<file path="src/rtl/pipe_exec_ctrl_pkg.sv">
// Shared types for the pipeline execution sequencer: command codes, FSM states, defaults.
// Latency: n/a (types and constants only).
// Backpressure: n/a.
package pipe_exec_ctrl_pkg;

  // Debug-unit command encoding
  typedef enum logic [1:0] {
    CMD_STOP  = 2'b00,
    CMD_RUN   = 2'b01,
    CMD_STEP  = 2'b10,
    CMD_CLEAR = 2'b11
  } cmd_e;

  // Sequencer states; the numeric codes are visible to the debug unit on o_state
  typedef enum logic [2:0] {
    ST_IDLE   = 3'd0,
    ST_RUN    = 3'd1,
    ST_STEP   = 3'd2,
    ST_DRAIN  = 3'd3,
    ST_HALTED = 3'd4
  } state_e;

  localparam int CNTW_DEF         = 32;
  localparam int DRAIN_CYCLES_DEF = 3;

endpackage

</file>
<file path="src/rtl/pipe_exec_ctrl_if.sv">
// Command handshake, decode halt input and pipeline-control outputs of the execution sequencer.
// Latency: n/a (wiring only).
// Backpressure: o_cmd_ready from the sequencer qualifies i_cmd_valid.
interface pipe_exec_ctrl_if #(
  parameter int CNTW = 32
);
  logic            i_cmd_valid;
  logic [1:0]      i_cmd;
  logic            o_cmd_ready;
  logic            i_halt_detected;
  logic            o_pipe_en;
  logic            o_pc_en;
  logic            o_if_flush;
  logic            o_done;
  logic            o_cmd_err;
  logic            o_halted;
  logic [2:0]      o_state;
  logic [CNTW-1:0] o_cycle_cnt;

  // Debug unit / decode side
  modport master (
    output i_cmd_valid, i_cmd, i_halt_detected,
    input  o_cmd_ready, o_pipe_en, o_pc_en, o_if_flush, o_done,
           o_cmd_err, o_halted, o_state, o_cycle_cnt
  );

  // Sequencer side
  modport slave (
    input  i_cmd_valid, i_cmd, i_halt_detected,
    output o_cmd_ready, o_pipe_en, o_pc_en, o_if_flush, o_done,
           o_cmd_err, o_halted, o_state, o_cycle_cnt
  );
endinterface

</file>
<file path="src/rtl/pipe_exec_ctrl_sat_counter.sv">
// Saturating up-counter with synchronous clear.
// Latency: q updates on the edge where en or clr is sampled.
// Backpressure: none; clr has priority over en, count holds at all-ones.
module sat_counter #(
  parameter int W = 32
) (
  input  logic         clk,
  input  logic         rst_n,
  input  logic         en,
  input  logic         clr,
  output logic [W-1:0] q
);
  logic [W-1:0] cnt_q, cnt_d;

  // Next count: clear wins, otherwise increment until all-ones
  always_comb begin
    cnt_d = cnt_q;
    if (clr)
      cnt_d = '0;
    else if (en && (cnt_q != {W{1'b1}}))
      cnt_d = cnt_q + W'(1);
  end

  // Count register
  always_ff @(posedge clk or negedge rst_n) begin
    if (!rst_n)
      cnt_q <= '0;
    else
      cnt_q <= cnt_d;
  end

  assign q = cnt_q;
endmodule

</file>
<file path="src/rtl/pipe_exec_ctrl.sv">
// Execution sequencer: gates PC/pipeline enables for RUN/STEP/STOP and drains the pipe on HALT.
// Latency: enables are Moore on state (pc_en/if_flush also see halt combinationally); done/err one cycle after cause.
// Backpressure: o_cmd_ready drops in STEP and DRAIN, commands are only taken in IDLE/RUN/HALTED.
module pipe_exec_ctrl
  import pipe_exec_ctrl_pkg::*;
#(
  parameter int CNTW         = CNTW_DEF,
  parameter int DRAIN_CYCLES = DRAIN_CYCLES_DEF
) (
  input logic            i_clk,
  input logic            i_rst_n,
  pipe_exec_ctrl_if.slave bus
);
  localparam int DW = (DRAIN_CYCLES > 1) ? $clog2(DRAIN_CYCLES) : 1;

  state_e          state_q, state_d;
  logic [DW-1:0]   drain_q, drain_d;
  logic            done_q, done_d;
  logic            err_q, err_d;
  logic            cnt_clr;
  logic            cmd_ready;
  logic            accept;
  logic            active;
  logic            pipe_en;
  cmd_e            cmd;
  logic [CNTW-1:0] cnt;

  assign cmd = cmd_e'(bus.i_cmd);

  // Moore decode of state-only outputs
  always_comb begin
    cmd_ready = (state_q == ST_IDLE) || (state_q == ST_RUN) || (state_q == ST_HALTED);
    active    = (state_q == ST_RUN) || (state_q == ST_STEP);
    pipe_en   = active || (state_q == ST_DRAIN);
  end

  assign accept = bus.i_cmd_valid && cmd_ready;

  // Next-state logic; a halt seen in RUN/STEP takes priority over any command that cycle
  always_comb begin
    state_d = state_q;
    drain_d = drain_q;
    done_d  = 1'b0;
    err_d   = 1'b0;
    cnt_clr = 1'b0;
    case (state_q)
      ST_IDLE: begin
        if (accept) begin
          case (cmd)
            CMD_RUN:   state_d = ST_RUN;
            CMD_STEP:  state_d = ST_STEP;
            CMD_CLEAR: cnt_clr = 1'b1;
            default:   state_d = ST_IDLE;
          endcase
        end
      end
      ST_RUN: begin
        if (bus.i_halt_detected) begin
          state_d = ST_DRAIN;
          drain_d = DW'(DRAIN_CYCLES - 1);
        end else if (accept) begin
          if (cmd == CMD_STOP)
            state_d = ST_IDLE;
          else
            err_d = 1'b1;
        end
      end
      ST_STEP: begin
        if (bus.i_halt_detected) begin
          state_d = ST_DRAIN;
          drain_d = DW'(DRAIN_CYCLES - 1);
        end else begin
          state_d = ST_IDLE;
          done_d  = 1'b1;
        end
      end
      ST_DRAIN: begin
        if (drain_q == '0) begin
          state_d = ST_HALTED;
          done_d  = 1'b1;
        end else begin
          drain_d = drain_q - DW'(1);
        end
      end
      ST_HALTED: begin
        if (accept) begin
          if (cmd == CMD_CLEAR) begin
            state_d = ST_IDLE;
            cnt_clr = 1'b1;
          end else begin
            err_d = 1'b1;
          end
        end
      end
      default: state_d = ST_IDLE;
    endcase
  end

  // State, drain counter and registered pulse outputs
  always_ff @(posedge i_clk or negedge i_rst_n) begin
    if (!i_rst_n) begin
      state_q <= ST_IDLE;
      drain_q <= '0;
      done_q  <= 1'b0;
      err_q   <= 1'b0;
    end else begin
      state_q <= state_d;
      drain_q <= drain_d;
      done_q  <= done_d;
      err_q   <= err_d;
    end
  end

  sat_counter #(.W(CNTW)) u_cycle_cnt (
    .clk   (i_clk),
    .rst_n (i_rst_n),
    .en    (pipe_en),
    .clr   (cnt_clr),
    .q     (cnt)
  );

  assign bus.o_cmd_ready = cmd_ready;
  assign bus.o_pipe_en   = pipe_en;
  assign bus.o_pc_en     = active && !bus.i_halt_detected;
  assign bus.o_if_flush  = active && bus.i_halt_detected;
  assign bus.o_done      = done_q;
  assign bus.o_cmd_err   = err_q;
  assign bus.o_halted    = (state_q == ST_HALTED);
  assign bus.o_state     = state_q;
  assign bus.o_cycle_cnt = cnt;
endmodule

</file>
<file path="src/flat_wrapper.sv">
// flat-port wrapper written by rule: the top's interface ports become plain ports
module pipe_exec_ctrl_flat import pipe_exec_ctrl_pkg::*;
#(
  parameter int CNTW         = CNTW_DEF,
  parameter int DRAIN_CYCLES = DRAIN_CYCLES_DEF
)
  (i_clk, i_rst_n, bus_i_cmd_valid, bus_i_cmd, bus_i_halt_detected, bus_o_cmd_ready, bus_o_pipe_en, bus_o_pc_en, bus_o_if_flush, bus_o_done, bus_o_cmd_err, bus_o_halted, bus_o_state, bus_o_cycle_cnt);
  pipe_exec_ctrl_if #(.CNTW(CNTW)) bus_i ();
  input logic i_clk;
  input logic i_rst_n;
  input wire logic [$bits(bus_i.i_cmd_valid)-1:0] bus_i_cmd_valid;
  input wire logic [$bits(bus_i.i_cmd)-1:0] bus_i_cmd;
  input wire logic [$bits(bus_i.i_halt_detected)-1:0] bus_i_halt_detected;
  output wire logic [$bits(bus_i.o_cmd_ready)-1:0] bus_o_cmd_ready;
  output wire logic [$bits(bus_i.o_pipe_en)-1:0] bus_o_pipe_en;
  output wire logic [$bits(bus_i.o_pc_en)-1:0] bus_o_pc_en;
  output wire logic [$bits(bus_i.o_if_flush)-1:0] bus_o_if_flush;
  output wire logic [$bits(bus_i.o_done)-1:0] bus_o_done;
  output wire logic [$bits(bus_i.o_cmd_err)-1:0] bus_o_cmd_err;
  output wire logic [$bits(bus_i.o_halted)-1:0] bus_o_halted;
  output wire logic [$bits(bus_i.o_state)-1:0] bus_o_state;
  output wire logic [$bits(bus_i.o_cycle_cnt)-1:0] bus_o_cycle_cnt;
  assign bus_i.i_cmd_valid = bus_i_cmd_valid;
  assign bus_i.i_cmd = bus_i_cmd;
  assign bus_i.i_halt_detected = bus_i_halt_detected;
  assign bus_o_cmd_ready = bus_i.o_cmd_ready;
  assign bus_o_pipe_en = bus_i.o_pipe_en;
  assign bus_o_pc_en = bus_i.o_pc_en;
  assign bus_o_if_flush = bus_i.o_if_flush;
  assign bus_o_done = bus_i.o_done;
  assign bus_o_cmd_err = bus_i.o_cmd_err;
  assign bus_o_halted = bus_i.o_halted;
  assign bus_o_state = bus_i.o_state;
  assign bus_o_cycle_cnt = bus_i.o_cycle_cnt;
  pipe_exec_ctrl #(.CNTW(CNTW), .DRAIN_CYCLES(DRAIN_CYCLES)) u_core (.i_clk(i_clk), .i_rst_n(i_rst_n), .bus(bus_i));
endmodule
</file>
<file path="config.mk">
export PLATFORM = ihp-sg13g2
export DESIGN_NAME = pipe_exec_ctrl_flat
export DESIGN_NICKNAME = d
export VERILOG_FILES = /design/src/rtl/pipe_exec_ctrl_pkg.sv /design/src/rtl/pipe_exec_ctrl_if.sv /design/src/rtl/pipe_exec_ctrl_sat_counter.sv /design/src/rtl/pipe_exec_ctrl.sv /design/src/flat_wrapper.sv
export SDC_FILE = /design/constraint.sdc
export NUM_CORES = 1
export LEC_CHECK = 0
export BUFFER_PORTS_ARGS = -buffer_cell sg13g2_buf_2
export CORE_MARGIN = 35
export CORE_UTILIZATION = 52
export DETAILED_ROUTE_END_ITERATION = 8
export PLACE_DENSITY = 0.78
export SLEW_MARGIN = 20
export SYNTH_ARGS = -nofsm -noshare
export SYNTH_HDL_FRONTEND = slang
export SYNTH_SLANG_ARGS = --single-unit
</file>
<file path="constraint.sdc">
create_clock -name i_clk -period 1.4 [get_ports i_clk]
set_clock_uncertainty 0.2 [all_clocks]
set_input_delay 0.14 -clock i_clk [delete_from_list [all_inputs] [get_ports i_clk]]
set_output_delay 0.14 -clock i_clk [all_outputs]
set_load 0.01 [all_outputs]
</file>
==> impl_metrics.ini, run 1 <==
[status]
outcome = complete, but fails checks
violations = negative setup slack

[placement]
dp_hpwl_um = 9228
gp_congestion = 0.5039
numPlacedInstances = 440
io_buffer_count = 47
dp_slack_ps = -125.0

[clock_network]
path_clk_slew_ps = 40
cts_htree_levels = 3
clk_latency_ps = 230
clock-sinks = 39
cts_root_buf = buf_4
cts_tree = done
cts_buffers = 9
clk_path_buf_depth = 2

[worst_setup_path]
cpPeakStageDelay_ps = 210
path_cells = nand3_1 > buf_1 > nor4_2 > buf_8 > buf_8 > and3_1 > nand3_1 > a22oi_1
critPathLaunchType = flip-flop
critPathMaxFanout = 7
worst-setup-path-type = reg -> reg
crit_family = simple AND/OR/NAND/NOR gates
worstPathRequired_ps = 1300
cpMaxStageDelayCell = dfrbpq_1
critical_path_buf_inv_count = 3
arrival_ps = 1400
cp-end-kind = flip-flop

[final_layout]
drive_above_1_share = 0.2479
nets = 474
diodes = 0
fin_cells = 472
fillerInstances = 404
syn2layout_area_growth_pct = 32.30

[floorplan]
ioPinCount = 48
dieArea_um2 = 27160
dieWidth_um = 164.8
die_y_um = 164.8
start_util = 0.5448
rows = 24
coreArea_um2 = 8578
tapCellCount = 0

[yosys]
ys_seq_area_frac = 0.4088
synthTopCellsByArea = dfrbpq_1 (41%), nand3_1 (8.5%), nand4_1 (7.7%), o21ai_1 (4.9%), nor3_1 (3.9%)
synth-warning-count = 1
syn_nets = 321
ys_ff_latch = 39
ys_types = 32
synthTopCellsByCount = nand3_1 (44), dfrbpq_1 (39), nand4_1 (33)
synth.most_common_cell = nand3_1
ys.flop_type = dfrbpq_1
postSynthCellCount = 315
syn-cell-area_um2 = 4674
synth_top_area_share = 0.4088
yosysTopAreaCell = dfrbpq_1
synth.avg_cell_area_um2 = 14.84

[sta]
setup_viol = 32
tightest_slew_ps = 261.7
drv_fanout = 0
setup_ws_ps = -100.1
fmax_mhz = 666.6
max_slew_margin = 0.8956
drv_slew = 0
finalCriticalPeriod_ps = 1500
hold_viol = 0
fin_crit_sh = 1.071
rsz0062_at_grt = true

[grt]
use_metal3 = 0.08563
grt.total_usage = 0.05897
grt-busiest-layer = Metal2
first_global_vias = 2807
grt_overflow = 0
antenna_found_initial = 0
grt_max_degree = 9
global_route.usage.metal2 = 0.1570
gr-usage-metal4 = 0.001163
grt_pass1_wl_um = 18120

[routing]
via_count = 2947
drtPass1Iterations = 4
wl_um = 11920
via_per_inst = 6.244
drc = 0
wl_per_cell_um = 25.26
drtAntennaViolNets = 0
drt_iter0_drc = 239

[worst_hold_path]
hp-class = in -> reg

[power_and_ir_drop]
powerDensity_nw_per_um2 = 861.3
power_leakage_nw = 192.2
ir_drop_v = 0.006946

[flow_run]
max_cap_viol_count = 0
tightest hold or removal path, stage by stage:
cell and delay (ps):
buf_2 70, or2_1 110, a21oi_1 80, nor3_1 40
cell families (layout without fill, tap and decap cells):
| family | Yosys count | in the layout | synth area share |
|---|---|---|---|
| and+or+nand+nor | 172 | 172 | 0.3743 |
| AOI/OAI and AO/OA | 50 | 50 | 0.1028 |
| buffers and inverters | 46 | 203 | 0.08852 |
| DFF | 39 | 39 | 0.4088 |
| xor gates and xnor gates | 7 | 7 | 0.02174 |
| muxes | 1 | 1 | 0.003882 |
layout make-up:
class                      instances  area [um^2]  share of cell area
multi-input combinational        230         2364              0.3823
timing repair buffer             165         1577              0.2550
sequential                        39         1943              0.3143
inverter                          23        127.0             0.02054
clock buffer                      14        166.9             0.02700
clock inverter                     1        5.443           0.0008803
routing by layer:
layer / up-vias / wire length, um
Metal1: 1506 / -
Metal2: 1338 / 6545
Metal3: 103 / 4835
Metal4: 0 / 542
Metal5: - / 0
worst paths after layout:
check | to | start | cells past startpoint | slack, ps
max reg2reg | u_core.u_cycle_cnt.q[30]$_DFFE_PN0P_ | u_core.u_cycle_cnt.q[7]$_DFFE_PN0P_ | 8 | -100
min reg2reg | u_core.u_cycle_cnt.q[31]$_DFFE_PN0P_ | u_core.u_cycle_cnt.q[31]$_DFFE_PN0P_ | 2 | 120
max | u_core.u_cycle_cnt.q[30]$_DFFE_PN0P_ | u_core.u_cycle_cnt.q[7]$_DFFE_PN0P_ | 8 | -100
min | u_core.bus.o_cmd_err$_DFF_PN0_ | bus_i_cmd[0] | 4 | 50
max in group asynchronous | u_core.u_cycle_cnt.q[10]$_DFFE_PN0P_ | i_rst_n | 3 | 360
min in group asynchronous | u_core.u_cycle_cnt.q[15]$_DFFE_PN0P_ | i_rst_n | 2 | 330
cells in the final DEF (no fill, tap or decap), types with 2 or more instances in the layout:
cell type       n
a21oi_1        10
a22oi_1        15
and2_1          8
and3_1          5
and4_1          3
buf_1          89
buf_2          60
buf_4          13
buf_8          12
dfrbpq_1       21
dfrbpq_2       18
dlygate4sd3_1   5
inv_1          23
nand2_1        13
nand2b_1        3
nand3_1        44
nand3b_1        5
nand4_1        33
nor2_1         13
nor2_2          2
nor2b_1         4
nor3_1         18
nor3_2          4
nor4_2          4
o21ai_1        25
or2_1           2
or3_1           2
or4_1           6
xnor2_1         3
xor2_1          4
report_power, final:
group          switching [mW]  total [mW]  internal, mW
Clock                   0.263       0.541         0.278
Combinational            1.38        2.42          1.04
Sequential              0.172        2.37          2.19
what timing repair did:
action | 4_1_cts | 5_1_grt
gates resized for setup | 16 | 11
hold buffers | 5 | 0
setup endpoints to repair | 34 | 36
endpoints found under the hold margin | 5 | 0
setup buffers | 9 | 4
pin swaps | 25 | 17
through the flow:
stage / hold slack, ps / TNS, ps / power, mW / area (um^2) / util
global route: 23.72 / -5803 / 5.671 / 6183 / 0.7208
finish: 47.02 / -2224 / 5.326 / 6183 / 0.7208
global placement: 98.33 / -649.8 / 4.570 / 5688 / 0.6631
detailed placement: 108.2 / -2923 / 4.651 / 5688 / 0.6631
floorplan: 37.01 / -14.21 / 3.558 / 4708 / -
CTS: 18.81 / -3202 / 5.250 / 6091 / 0.7100
state kept, by name (all words and copies together) (netlist names):
name and flops:
u_core.bus.o_cmd_err 1, u_core.bus.o_done 1, u_core.u_cycle_cnt.q 32, u_core.bus.o_state 3
u_core.drain_q 2
Note: power is estimated with default switching activity, not from simulation.
==> run 2, diff against run 1 <==
--- a/config.mk
+++ b/config.mk
@@ -8,6 +8,7 @@
 export BUFFER_PORTS_ARGS = -buffer_cell sg13g2_buf_2
 export CORE_MARGIN = 35
 export CORE_UTILIZATION = 52
+export CTS_BUF_LIST = sg13g2_buf_16
 export DETAILED_ROUTE_END_ITERATION = 8
 export PLACE_DENSITY = 0.78
 export SLEW_MARGIN = 20
==> run 2 against run 1 <==
Critical endpoint is now u_core.u_cycle_cnt.q[21]$_DFFE_PN0P_. Setup slack worse by 84 ps. Largest power group unchanged. Sequential power is essentially flat. The run still ends with negative setup slack unresolved. Fmax shrank 5.3%.
==> impl_metrics.ini, run 2 (synthesis results as in run 1) <==
[sta]
setup_viol = 32
fin_crit_sh = 1.132
fmax_mhz = 631.2
tightest_slew_ps = 242.2
finalCriticalPeriod_ps = 1584
setup_ws_ps = -184.2
drv_slew = 0
drv_fanout = 0
max_slew_margin = 0.9034
hold_viol = 0
tns_ps = -3592
rsz0062_at_grt = true
hold_slack_ps = 27.32

[final_layout]
nets = 471
largest_reg_flops = 32
multi_input_area_um2 = 2395
diodes = 0
final_common_cell = buf_1
seqCellArea_um2 = 1943
design_area_um2 = 6399
syn2layout_area_growth_pct = 36.92
final_cell_mix = buf_1 (85), buf_2 (60), nand3_1 (44)
fillerInstances = 387
drive_above_1_share = 0.2580

[grt]
antenna_found_initial = 0
grt_pass1_wl_um = 18830
grt_overflow = 0
grt_max_degree = 9
grt.total_usage = 0.06143
first_global_vias = 2822

[status]
violations = negative setup slack
outcome = complete, but fails checks

[worst_setup_path]
cpPeakStageDelay_ps = 210
arrival_ps = 1420
critPathMaxFanout = 6
critPathLaunchType = flip-flop
path_cells = nand4_1 > buf_4 > buf_2 > nor4_2 > buf_8 > nand4_1 > or4_1 > nand3_1
cpMostUsedCell = nand4_1
worstPathRequired_ps = 1230
cp-end-kind = flip-flop
cpMaxStageDelayCell = or4_1
worst-setup-path-type = reg -> reg

[floorplan]
ioPinCount = 48
coreArea_um2 = 8578
dieWidth_um = 164.8
die_y_um = 164.8
dieArea_um2 = 27160
rows = 24
start_util = 0.5448
tapCellCount = 0

[routing]
via_count = 3031
drtPass1Iterations = 4
via_per_inst = 6.463
drt_iter0_drc = 244
wl_um = 12460
drc = 0
drtAntennaViolNets = 0
wl_per_cell_um = 26.56

[clock_network]
clk_latency_ps = 160
cts_buffers = 9
cts_htree_levels = 3
cts_root_buf = buf_16
clk_path_buf_depth = 2
clock-sinks = 39
cts_tree = done
path_clk_slew_ps = 20

[worst_hold_path]
hp-class = in -> async

[power_and_ir_drop]
powerDensity_nw_per_um2 = 952.8
ir_drop_v = 0.008267
power_leakage_nw = 185.2

[placement]
dp_hpwl_um = 9228
placed_cell_area_um2 = 5688
io_buffer_count = 47
gp_congestion = 0.5039

[flow_run]
max_cap_viol_count = 0
[run 2: worst paths after layout]
kind | start | endpoint | depth (start not counted) | slack [ps]
setup / recovery | u_core.u_cycle_cnt.q[3]$_DFFE_PN0P_ | u_core.u_cycle_cnt.q[21]$_DFFE_PN0P_ | 8 | -180
hold / removal | i_rst_n | u_core.u_cycle_cnt.q[15]$_DFFE_PN0P_ | 1 | 30
setup reg to reg | u_core.u_cycle_cnt.q[3]$_DFFE_PN0P_ | u_core.u_cycle_cnt.q[21]$_DFFE_PN0P_ | 8 | -180
hold reg to reg | u_core.u_cycle_cnt.q[31]$_DFFE_PN0P_ | u_core.u_cycle_cnt.q[31]$_DFFE_PN0P_ | 2 | 120
max in group asynchronous | i_rst_n | u_core.u_cycle_cnt.q[8]$_DFFE_PN0P_ | 2 | 660
min in group i_clk | bus_i_cmd[0] | u_core.bus.o_state[1]$_DFFE_PN0P_ | 4 | 50
[run 2: worst max-delay path: cells and delay by family (launching register included)]
family	cells	cell delay [ps]
buffers and inverters	3	330
AND/OR/NAND/NOR	5	730
flip-flops	1	180
[run 2: repair_timing]
action / CTS / global route
pin swaps: 18 / 28
hold buffers: 2 / 0
endpoints found under the hold margin: 2 / 0
gates resized for setup: 12 / 17
setup endpoints to repair: 32 / 34
setup buffers: 9 / 4
[run 2: report_power, final]
group	total [mW]	internal, mW	switching [mW]
clock	1.32	0.945	0.377
sequential	2.38	2.20	0.172
combinational	2.40	0.980	1.42
[run 2: final cells by class]
cell class                      count  area share
Inverter                           23     0.01985
Sequential cell                    39      0.3037
Timing Repair Buffer              162      0.2333
Clock inverter                      6    0.005103
Clock buffer                        9     0.06379
Multi-Input combinational cell    230      0.3743
[run 2: metrics by stage]
step | total power, mW | setup slack, ps | utilization | instances
floorplan | 3.558 | -14.21 | - | 315
global placement | 4.570 | -70.21 | 0.6631 | 440
detailed placement | 4.651 | -125.0 | 0.6631 | 440
CTS | 6.055 | -126.8 | 0.7327 | 466
global route | 6.445 | -247.7 | 0.7460 | 469
finish | 6.097 | -184.2 | 0.7460 | 469
[run 2: metal layers]
layer | vias up | GRT usage | wire length (um) | part of all wire
Metal1 | 1499 | - | - | -
Metal2 | 1379 | 0.1682 | 6812 | 0.55
Metal3 | 148 | 0.08589 | 4902 | 0.39
Metal4 | 5 | 0.0008308 | 709 | 0.057
Metal5 | - | 0 | 33 | 0.0026
==> run 3, diff against run 2 <==
--- a/config.mk
+++ b/config.mk
@@ -7,10 +7,11 @@
 export LEC_CHECK = 0
 export BUFFER_PORTS_ARGS = -buffer_cell sg13g2_buf_2
 export CORE_MARGIN = 35
-export CORE_UTILIZATION = 52
+export CORE_UTILIZATION = 57
 export CTS_BUF_LIST = sg13g2_buf_16
 export DETAILED_ROUTE_END_ITERATION = 8
-export PLACE_DENSITY = 0.78
+export PLACE_DENSITY = 0.82
+export REMOVE_ABC_BUFFERS = 1
 export SLEW_MARGIN = 20
 export SYNTH_ARGS = -nofsm -noshare
 export SYNTH_HDL_FRONTEND = slang
==> constraint.sdc (replaced) <==
create_clock -name i_clk -period 1.79 [get_ports i_clk]
set_clock_uncertainty 0.2 [all_clocks]
set_input_delay 0.179 -clock i_clk [delete_from_list [all_inputs] [get_ports i_clk]]
set_output_delay 0.179 -clock i_clk [all_outputs]
set_load 0.01 [all_outputs]
==> run 3 against run 2 <==
The run now ends clean. Sequential cell count unchanged. Utilization down 2.0 points. Clock-buffer cell count unchanged. Via count down 12%. Design area down 11%. Cell count down 13%. Clock power down 24%.
==> impl_metrics.ini, run 3 (synthesis results as in run 1) <==
[routing]
drtPass1Iterations = 4
drtAntennaViolNets = 0
via_per_inst = 6.525
drt_iter0_drc = 202
wl_per_cell_um = 26.15
wl_um = 10670
drc = 0
via_count = 2662

[final_layout]
fin_cells = 408
diodes = 0
final_cell_mix = buf_1 (52), buf_2 (51), nand3_1 (44)
syn2layout_area_growth_pct = 21.78
nets = 415
drive_above_1_share = 0.1814
seqCellArea_um2 = 1911
final_common_cell = buf_1
multi_input_area_um2 = 2350
largest_reg_flops = 32
design_area_um2 = 5692
fillerInstances = 381

[floorplan]
coreArea_um2 = 7845
dieArea_um2 = 25780
rows = 23
tapCellCount = 0
start_util = 0.5957
die_y_um = 160.6
dieWidth_um = 160.6
ioPinCount = 48

[sta]
max_slew_margin = 0.8850
tns_ps = 0
tightest_slew_ps = 288.3
hold_viol = 0
fin_crit_sh = 0.9477
rsz0062_at_grt = false
setup_ws_ps = 93.60
fmax_mhz = 589.5
drv_slew = 0
drv_fanout = 0
finalCriticalPeriod_ps = 1696
setup_viol = 0

[power_and_ir_drop]
p_sw_mw = 1.396
powerDensity_nw_per_um2 = 774.3
intPower_mw = 3.011
switching_share = 0.3168
pwr-share-clk = 0.227
power_mw = 4.407
share_comb_of_total_power = 0.335
ir_drop_v = 0.006878
p_seq_frac = 0.438
power_leakage_nw = 169.6

[worst_hold_path]
hp-class = in -> reg

[worst_setup_path]
critPathMaxFanout = 7
cp-end-kind = flip-flop
worst-setup-path-type = reg -> reg
arrival_ps = 1530
critPathLaunchType = flip-flop
reg2reg_slack_ps = 90
worstPathRequired_ps = 1620

[status]
outcome = finished clean

[placement]
placed_cell_area_um2 = 5253
dp_hpwl_um = 8287
io_buffer_count = 47
numPlacedInstances = 397
gp_congestion = 0.4945
dp_slack_ps = 44.87

[grt]
first_global_vias = 2583
grt_pass1_wl_um = 16710
grt_overflow = 0
grt_max_degree = 9
antenna_found_initial = 0
grt.total_usage = 0.05629

[clock_network]
cts_tree = done
clock-sinks = 39
cts_root_buf = buf_16
cts_buffers = 9
path_clk_slew_ps = 20
holdBufCountCts = 0
cts_htree_levels = 3
clk_latency_ps = 160
clk_path_buf_depth = 2

[flow_run]
max_cap_viol_count = 0
[run 3: area by class of cell]
class                      instances  area share
clock inverter                     1   0.0009563
timing repair buffer             106      0.1568
clock buffer                       9     0.07172
inverter                          23     0.02200
multi-input combinational        230      0.4128
sequential                        39      0.3357
[run 3: critical path: stages, from the launching register on]
cell	delay (ps)
dfrbpq_1	260
and4_1	240
and4_1	190
nand4_1	230
buf_1	160
buf_1	140
nand4_1	80
a22oi_1	70
[run 3: repair_timing]
action                                  CTS  global route
setup buffers                             0             1
resized for setup                         0             1
endpoints found under the setup margin    0            27
[run 3: metrics by stage]
step                      utilization  hold slack [ps]
after floorplan                     -            76.01
after global placement         0.6695            99.66
after detailed placement       0.6695            116.6
after CTS                      0.7222            1.670
after global routing           0.7255            11.16
final                          0.7255            20.03
[run 3: power groups by stage]
stage | logic (mW) | registers, mW | clock network, mW
after floorplan | 0.682 | 2.00 | 0
after global placement | 1.44 | 1.92 | 0
after detailed placement | 1.48 | 1.93 | 0
after CTS | 1.50 | 1.93 | 1.01
after global routing | 1.67 | 1.96 | 1.05
final | 1.48 | 1.93 | 1.00
[run 3: routing by layer]
layer,routed length (um),GRT usage,vias to the layer above
Metal1,-,-,1377
Metal2,5798,0.1485,1184
Metal3,4337,0.08290,101
Metal4,533,0.0006775,0
Metal5,0,0,-
[run 3: final timing paths]
kind | from | endpoint | depth (start not counted)
max in group asynchronous | i_rst_n | u_core.u_cycle_cnt.q[21]$_DFFE_PN0P_ | 3
min | bus_i_cmd_valid | u_core.bus.o_cmd_err$_DFF_PN0_ | 3
max reg2reg | u_core.u_cycle_cnt.q[19]$_DFFE_PN0P_ | u_core.u_cycle_cnt.q[22]$_DFFE_PN0P_ | 7
max | u_core.u_cycle_cnt.q[19]$_DFFE_PN0P_ | u_core.u_cycle_cnt.q[22]$_DFFE_PN0P_ | 7
min reg2reg | u_core.u_cycle_cnt.q[31]$_DFFE_PN0P_ | u_core.u_cycle_cnt.q[31]$_DFFE_PN0P_ | 2
min in group asynchronous | i_rst_n | u_core.u_cycle_cnt.q[29]$_DFFE_PN0P_ | 1
